--- config.mk ---
export PLATFORM = asap7
export DESIGN_NAME = seq_fault_injector
export DESIGN_NICKNAME = d
export VERILOG_FILES = /design/src/rtl/seq_fault_injector.sv
export SDC_FILE = /design/constraint.sdc
export NUM_CORES = 1
export LEC_CHECK = 0
export BUFFER_PORTS_ARGS = -buffer_cell BUFx2_ASAP7_75t_R
export CORE_MARGIN = 1
export CORE_UTILIZATION = 55
export CORNER = BC
export CTS_BUF_LIST = BUFx8_ASAP7_75t_R
export DETAILED_ROUTE_END_ITERATION = 8
export MAX_ROUTING_LAYER = M5
export PLACE_DENSITY = 0.83
export SLEW_MARGIN = 25
export SYNTH_ARGS = -nofsm -noshare
export SYNTH_HDL_FRONTEND = slang
export SYNTH_SLANG_ARGS = --single-unit
export TNS_END_PERCENT = 1
--- constraint.sdc ---
# times in ps, capacitances in fF
create_clock -name clk -period 290 [get_ports clk]
set_input_delay 14.5 -clock clk [delete_from_list [all_inputs] [get_ports clk]]
set_output_delay 14.5 -clock clk [all_outputs]
set_load 0.5 [all_outputs]
--- src/rtl/seq_fault_injector.sv ---
// Time-controlled multi-slot fault injector: each slot waits, applies a stuck-at
// or bit-flip fault to one data bit for a programmed number of cycles, then retires.
module seq_fault_injector #(
  parameter int WIDTH      = 8,
  parameter int NUM_FAULTS = 2,
  parameter int CNT_W      = 8,
  parameter int LOC_W      = (WIDTH > 1) ? $clog2(WIDTH) : 1,
  parameter int SLOT_W     = (NUM_FAULTS > 1) ? $clog2(NUM_FAULTS) : 1
) (
  input  logic                  clk,
  input  logic                  reset,
  input  logic                  cfg_valid,
  output logic                  cfg_ready,
  input  logic [SLOT_W-1:0]     cfg_slot,
  input  logic [LOC_W-1:0]      cfg_loc,
  input  logic [1:0]            cfg_type,
  input  logic [CNT_W-1:0]      cfg_delay,
  input  logic [CNT_W-1:0]      cfg_dur,
  input  logic                  arm,
  input  logic                  clear,
  input  logic [WIDTH-1:0]      data_in,
  output logic [WIDTH-1:0]      data_out,
  output logic [NUM_FAULTS-1:0] active,
  output logic [NUM_FAULTS-1:0] done,
  output logic [CNT_W-1:0]      fault_count
);

  localparam int unsigned NF_U = NUM_FAULTS;
  localparam int unsigned W_U  = WIDTH;

  typedef enum logic [1:0] {
    S_IDLE,
    S_WAIT,
    S_ACTIVE,
    S_DONE
  } state_t;

  state_t           r_state [NUM_FAULTS];
  logic [1:0]       r_type  [NUM_FAULTS];
  logic [LOC_W-1:0] r_loc   [NUM_FAULTS];
  logic [CNT_W-1:0] r_delay [NUM_FAULTS];
  logic [CNT_W-1:0] r_dur   [NUM_FAULTS];
  logic [CNT_W-1:0] r_cnt   [NUM_FAULTS];
  logic [WIDTH-1:0] r_data_out;
  logic [CNT_W-1:0] r_fault_count;

  logic [NUM_FAULTS-1:0] w_sel;
  logic [NUM_FAULTS-1:0] w_idle;
  logic [NUM_FAULTS-1:0] w_active;
  logic [NUM_FAULTS-1:0] w_done;
  logic                  w_ready;
  logic                  w_cfg_wr;
  logic [WIDTH-1:0]      w_faulted;

  // An out-of-range slot index matches no slot, so it reads as not ready.
  always_comb begin
    w_sel    = '0;
    w_idle   = '0;
    w_active = '0;
    w_done   = '0;
    for (int unsigned i = 0; i < NF_U; i++) begin
      w_sel[i]    = (32'(cfg_slot) == i);
      w_idle[i]   = (r_state[i] == S_IDLE);
      w_active[i] = (r_state[i] == S_ACTIVE);
      w_done[i]   = (r_state[i] == S_DONE);
    end
    w_ready  = |(w_sel & (w_idle | w_done));
    w_cfg_wr = cfg_valid & w_ready;
  end

  always_ff @(posedge clk or negedge reset) begin
    if (!reset) begin
      for (int unsigned i = 0; i < NF_U; i++) begin
        r_state[i] <= S_IDLE;
        r_type[i]  <= '0;
        r_loc[i]   <= '0;
        r_delay[i] <= '0;
        r_dur[i]   <= '0;
        r_cnt[i]   <= '0;
      end
    end else begin
      for (int unsigned i = 0; i < NF_U; i++) begin
        if (clear) begin
          r_state[i] <= S_IDLE;
          r_cnt[i]   <= '0;
        end else if (w_cfg_wr && w_sel[i]) begin
          r_type[i]  <= cfg_type;
          r_loc[i]   <= cfg_loc;
          r_delay[i] <= cfg_delay;
          r_dur[i]   <= cfg_dur;
          r_state[i] <= S_IDLE;
          r_cnt[i]   <= '0;
        end else begin
          case (r_state[i])
            S_IDLE: begin
              if (arm && (r_type[i] != 2'b00)) begin
                r_state[i] <= S_WAIT;
                r_cnt[i]   <= r_delay[i];
              end
            end
            S_WAIT: begin
              if (r_cnt[i] == '0) begin
                r_state[i] <= S_ACTIVE;
                r_cnt[i]   <= r_dur[i];
              end else begin
                r_cnt[i] <= r_cnt[i] - 1'b1;
              end
            end
            S_ACTIVE: begin
              // A zero duration means the fault is permanent.
              if (r_dur[i] != '0) begin
                if (r_cnt[i] == CNT_W'(1)) begin
                  r_state[i] <= S_DONE;
                end else begin
                  r_cnt[i] <= r_cnt[i] - 1'b1;
                end
              end
            end
            S_DONE: begin
            end
            default: r_state[i] <= S_IDLE;
          endcase
        end
      end
    end
  end

  // Walk slots from highest to lowest index so the lowest active slot on a bit wins.
  always_comb begin
    w_faulted = data_in;
    for (int unsigned k = 0; k < NF_U; k++) begin
      if (w_active[NF_U-1-k] && (32'(r_loc[NF_U-1-k]) < W_U)) begin
        case (r_type[NF_U-1-k])
          2'b01:   w_faulted[r_loc[NF_U-1-k]] = 1'b0;
          2'b10:   w_faulted[r_loc[NF_U-1-k]] = 1'b1;
          2'b11:   w_faulted[r_loc[NF_U-1-k]] = ~data_in[r_loc[NF_U-1-k]];
          default: ;
        endcase
      end
    end
  end

  always_ff @(posedge clk or negedge reset) begin
    if (!reset) begin
      r_data_out    <= '0;
      r_fault_count <= '0;
    end else begin
      r_data_out <= w_faulted;
      if (clear) begin
        r_fault_count <= '0;
      end else if ((|w_active) && (r_fault_count != '1)) begin
        r_fault_count <= r_fault_count + 1'b1;
      end
    end
  end

  assign cfg_ready   = w_ready;
  assign data_out    = r_data_out;
  assign active      = w_active;
  assign done        = w_done;
  assign fault_count = r_fault_count;

endmodule

==> results.md, run 1 <==
* Worst-Margin Slew at 163 ps
* CTS clk-pin slew, worst paths at 14 ps
* Largest family of logic cells by synthesized area: compound AO/OA/AOI/OAI gates
* Clock buffer depth at 2
* WS Path Type: register to register
* Most common cell in the netlist: DFFASRHQNx1
* Xor-xnor portion of the synthesized cell area at 0.0239
* M2 Wirelength at 525 um
* Clk sinks at 78
* Period utilization at 0.834
* Mapped Area at 68.3 um^2
* Synth Flop Type: DFFASRHQNx1
* Worst hold path class: input pin to asynchronous set/reset pin
* Via count at 5163
* Crit end category: register
* RSZ-0062 raised after global routing: false
* CP startpoint kind: register
* Vias in the first global route at 4599
* Number of H-tree levels at 3
* Period minus WS final at 242 ps
* Placed cells at 672
* Port Buf Inserts at 55
* Number of vias per cell at 7.08
* CTS Buf Count at 9
* Slew Limit Fails at 0
* Crit path DAT at 267 ps
* Gr usage total at 0.129
* Pwr Density at 28000 nW/um^2
* Post-Layout Cell Count at 729
* Top-area cell type share of the netlist area at 0.433
* TritonCTS clock tree: done
* Max layer used: M5
* Final setup vio count at 0
* Status: finished, violations left
* Synth unique cells at 39
* Pre-CTS setup slack at 51.2 ps
* # rows at 40
* DRC Markers at 0
* WL final at 1440 um
* Synth area leader: DFFASRHQNx1
* Die Height at 13.1 um
* Critical Path RT at 315 ps
* Synthesis Warnings at 1
* Post-CTS Setup Inserts at 0
* Final worst slack at 48.3 ps
* Syn_area_per_cell at 0.144 um^2
* Max-cap viol count at 0
* Top post-synthesis cells by area: DFFASRHQNx1, OA21x2, AO21x1, NAND2x1, NOR2x1
* Drt wl/cell at 1.98 um
* Area growth syn-to-layout at 19.9%
* Post-synthesis sequential area ratio at 0.433
* Synthesized flop and latch total at 78
* First-pass GRT wire length at 2260 um
* Compound-gate portion of the synthesized area at 0.255
* Adder-Cell Fraction of Synth Area at 0
* Ant. Diodes at 0
* Synth cell count leaders: DFFASRHQNx1, AO21x1, INVx1, NAND2x1, OA21x2
* # IOs at 56
* Fraction of layout cells with a size suffix above 1 at 0.354
* Total power at 2.29 mW
* CTS root buffer: BUFx8
* Total die area at 173 um^2
* Post-synth ARST share at 1.00
* Failing checks: negative hold slack
* GP Congestion at 0.691
* Worst vdd ir at 10.4 mV
* GR Overflow Total at 0
* Later-pin clock latency in the skew report at 41 ps
* Max Clk Rate at 4140 MHz
* Final ANT Viol Nets at 0
* Hold WS at -3.21 ps
* Starting Density at 0.571
* Core ar. at 120 um^2
* M3 WL at 769 um
* DRT Pass-1 Iters at 4
* M4 wire length at 117 um
* Cell area after placement at 76.8 um^2
* Headroom to the max-slew limit at 0.492
* Clock Skew at 2.63 ps
* Iter 0 DRT Violations at 129
* Largest net degree at the start of global routing at 47
* Nets at 681
* Post-Layout Inst Area at 81.9 um^2
* Die span in x at 13.1 um
* Lkg Pwr at 39.4 nW
* Post-synthesis simple-gate area fraction at 0.229
* CP Max Fanout at 10
* Final hold viol count at 6
* Post-Syn Instances at 476
* Setup TNS at 0 ps
* DP HPWL at 1080 um
-- report_power, final --
part           internal, mW  switching (mW)  total (mW)
logic                 0.623           0.558        1.18
registers             0.604           0.211       0.815
clock network         0.148           0.145       0.293
-- critical path, stage by stage, from the launching register on --
cell         delay [ps]
DFFASRHQNx1          63
INVx1                20
NAND2x1              33
INVx3                15
NAND3x1              14
OA211x2              38
NAND2x2              22
OAI22x1              16
-- repair_timing --
item                       CTS  global route
hold buffers                28            15
gates resized for setup      0             0
setup endpoints to repair    0             0
hold endpoints to repair    45            18
-- path summary, 6_finish.rpt --
kind                            start           to  slack, ps  cells after the start
max                        r_state[1]     r_cnt[6]         48                      7
min                             reset  data_out[4]         -3                      1
max reg2reg                r_state[1]     r_cnt[6]         48                      7
min reg2reg                  r_cnt[2]     r_cnt[2]         44                      1
max in group asynchronous       reset    r_type[0]        199                      2
min in group clk           data_in[0]  data_out[0]          2                      4
-- cell families (layout without fill, tap and decap cells) --
kind of cell    count (synthesis)  in the layout
simple gates                  167            167
other cells                     1             78
xor+xnor                       10             10
buf+inv                        68            164
compound gates                152            152
flops                          78             78
-- metrics by stage --
stage           util  hold WS (ps)
3_5_place_dp   0.642          31.7
4_1_cts        0.676        0.0233
3_3_place_gp   0.642          31.4
6_report       0.685         -3.21
5_1_grt        0.685        0.0220
2_1_floorplan      -         -2.40
-- metal layers --
metal / global-route usage / up-vias
M3: 0.210 / 327
M4: 0.0179 / 33
M5: 0.0266 / 0
M7: - / -
M1: - / 1937
M6: - / 0
M2: 0.227 / 2866
-- registers in the layout, summed over array words and instances (netlist names) --
register / count
data_out: 8
fault_count: 8
r_cnt: 16
r_delay: 16
r_dur: 16
r_loc: 6
r_state: 4
r_type: 4
-- cells in the final DEF (no fill, tap or decap), types with 4 or more instances in the layout --
cell / instances
BUFx2: 98
DFFASRHQNx1: 78
TIEHIx1: 78
AO21x1: 47
INVx1: 43
NAND2x1: 42
OA21x2: 41
NOR2x1: 29
AND2x2: 25
AND3x1: 22
OAI22x1: 15
AND4x1: 11
OA222x2: 11
BUFx8: 9
OR3x1: 8
OR4x1: 8
AOI21x1: 7
OA22x2: 7
OR2x2: 6
NAND3x1: 6
OAI21x1: 6
AND5x1: 5
BUFx3: 5
XNOR2x2: 4
OA211x2: 4
AOI22x1: 4
XOR2x2: 4
-- layout make-up --
type / count / area [um^2]
clock buffers: 9 / 1.57
clock inverters: 5 / 0.350
fillers: 614 / 37.7
inverters: 45 / 2.03
multi-input cells: 329 / 34.7
flip-flops and latches: 78 / 29.6
well taps: 80 / 2.33
tie cells: 78 / 3.41
repair buffers: 105 / 7.87
(Power assumes the default switching activity.)
==> inputs of run 2 (changes only) <==
clock period = 230 ps   (was 290 ps; I/O delays follow)
==> run 2 against run 1 <==
Net effect:
- the run still ends with negative hold slack unresolved
- final cell count rose by 4.0%
- die area did not move
- combinational power rose by 36%
- fmax rose by 11%
- non-clock buffer count rose by 27
- clock power rose by 31%
- worst setup slack got worse by 37 ps
- sequential share of layout area fell by 1.1 points
- critical endpoint is now r_cnt[2]
==> results.md, run 2 (synthesis results as in run 1) <==
* Status: finished, violations left (unchanged)
* Via count at 5272 (was 5163)
* Die Height at 13.1 um (unchanged)
* Port Buf Inserts at 55 (unchanged)
* Final ANT Viol Nets at 0 (unchanged)
* Most common cell after layout, fill and taps aside: BUFx2 (unchanged)
* Clock Skew at 2.69 ps (was 2.63 ps)
* Number of H-tree levels at 3 (unchanged)
* Final setup vio count at 0 (unchanged)
* Gr usage total at 0.134 (was 0.129)
* R2R setup slack at 12 ps (was 48 ps)
* Period minus WS final at 218 ps (was 242 ps)
* Placed cells at 693 (was 672)
* Clock buffer depth at 2 (unchanged)
* Switching share of total power at 0.394 (was 0.399)
* Nets at 708 (was 681)
* CP startpoint kind: register (unchanged)
* Hold WS at -2.30 ps (was -3.21 ps)
* FF-to-FF Start: r_state[1] (unchanged)
* Largest net degree at the start of global routing at 34 (was 47)
* RSZ-0062 raised after global routing: false (unchanged)
* Switching pwr at 1.17 mW (was 915 uW)
* Pwr Density at 35100 nW/um^2 (was 28000 nW/um^2)
* R2R cell count at 6 (was 7)
* Critical register-to-register path endpoint: r_cnt[2] (was r_cnt[6])
* Period utilization at 0.950 (was 0.834)
* Slew Limit Fails at 0 (unchanged)
* Later-pin clock latency in the skew report at 41 ps (about the same)
* Post-Layout Cell Count at 758 (was 729)
* Pre-CTS setup slack at 7.08 ps (was 51.2 ps)
* Clock network power share at 0.130 (was 0.128)
* CTS Buf Count at 9 (unchanged)
* Cell area after placement at 78.7 um^2 (was 76.8 um^2)
* Sequential group share of total power at 0.328 (was 0.356)
* DP HPWL at 1070 um (was 1080 um)
* Core ar. at 120 um^2 (unchanged)
* Critical Path RT at 264 ps (was 315 ps)
* # rows at 40 (unchanged)
* Worst hold path class: input pin to asynchronous set/reset pin (unchanged)
* Final hold viol count at 9 (was 6)
* Crit end category: register (unchanged)
* Worst-Margin Slew at 116 ps (was 163 ps)
* Iter 0 DRT Violations at 135 (was 129)
* Final worst slack at 11.6 ps (was 48.3 ps)
* Most frequent cells in the layout: BUFx2, DFFASRHQNx1, TIEHIx1 (unchanged)
* Biggest regs: r_cnt (16), r_delay (16), r_dur (16) (unchanged)
* GP Congestion at 0.655 (was 0.691)
* Combinational power share at 0.542 (was 0.516)
* Vias in the first global route at 4882 (was 4599)
* Fraction of layout cells with a size suffix above 1 at 0.382 (was 0.354)
* GR Overflow Total at 0 (unchanged)
* Ant. Diodes at 0 (unchanged)
* Starting Density at 0.571 (unchanged)
* Max-cap viol count at 0 (unchanged)
* # IOs at 56 (unchanged)
* Die span in x at 13.1 um (unchanged)
* Total die area at 173 um^2 (unchanged)
* Setup TNS at 0 ps (unchanged)
* Drt wl/cell at 1.88 um (was 1.98 um)
* Clk sinks at 78 (unchanged)
* Number of vias per cell at 6.96 (was 7.08)
* Lkg Pwr at 42.2 nW (was 39.4 nW)
* DRT Pass-1 Iters at 4 (unchanged)
* WS Path Type: register to register (unchanged)
* WL final at 1420 um (was 1440 um)
* Internal at 1.79 mW (was 1.37 mW)
* Headroom to the max-slew limit at 0.639 (was 0.492)
* TritonCTS clock tree: done (unchanged)
* Crit path DAT at 253 ps (was 267 ps)
* Post-Layout Inst Area at 84.4 um^2 (was 81.9 um^2)
* CTS clk-pin slew, worst paths at 14 ps (about the same)
* Max Clk Rate at 4580 MHz (was 4140 MHz)
* Failing checks: negative hold slack (unchanged)
* Worst vdd ir at 12.7 mV (was 10.4 mV)
* DRC Markers at 0 (unchanged)
* CTS root buffer: BUFx8 (unchanged)
* Area growth syn-to-layout at 23.5% (was 19.9%)
* First-pass GRT wire length at 2350 um (was 2260 um)
* CP Max Fanout at 10 (unchanged)
run 2: per-layer routing:
| layer | up-vias | wire length (um) | GRT usage |
|---|---|---|---|
| M5 | 0 | 38 | 0.0336 |
| M7 | - | 0 | - |
| M3 | 313 | 768 | 0.220 |
| M4 | 37 | 118 | 0.0226 |
| M2 | 2927 | 499 | 0.224 |
| M6 | 0 | 0 | - |
| M1 | 1995 | - | - |
run 2: timing repair:
item,in CTS,in global routing
setup endpoints to repair,0,3
setup buffers,0,1
gates resized for setup,0,0
hold buffers,48,0
hold endpoints to repair,79,0
run 2: worst max-delay path by stage:
stage,endpoint,cells after the start,from
floorplan,fault_count[3],6,fault_count[2]
global placement,r_cnt[2],6,r_state[1]
detailed placement,r_cnt[2],6,r_state[1]
CTS,r_cnt[2],6,r_state[1]
global route,r_cnt[2],6,r_state[1]
finish,r_cnt[2],6,r_state[1]
run 2: critical path, cell delays in order, from the launching register on:
cell,delay (ps)
DFFASRHQNx1,52
XNOR2x1,24
AO21x2,24
AO21x2,23
OA211x2,44
NAND2x2,27
OAI22x1,14
run 2: area by class of cell:
class | instances | area, um^2
fillers | 572 | 35.2
tie cells | 78 | 3.41
flip-flops and latches | 78 | 29.6
clock inverters | 7 | 0.496
well taps | 80 | 2.33
repair buffers | 132 | 10.2
clock buffers | 9 | 1.57
inverters | 45 | 2.03
multi-input cells | 329 | 34.7
run 2: metrics by stage:
step | hold WS, ps | utilization | power [mW]
after floorplan | -5.40 | - | 2.33
after global placement | 28.5 | 0.658 | 2.53
after detailed placement | 28.6 | 0.658 | 2.55
after CTS | 0.318 | 0.705 | 2.95
after global routing | 0.622 | 0.706 | 3.06
final | -2.30 | 0.706 | 2.96
run 2: power by group through the flow:
stage               clock network (mW)  logic (mW)  registers (mW)
floorplan                            0        1.39           0.934
global placement                     0        1.55           0.976
detailed placement                   0        1.57           0.980
CTS                              0.387        1.59           0.970
global route                     0.405        1.67           0.983
finish                           0.384        1.61           0.970
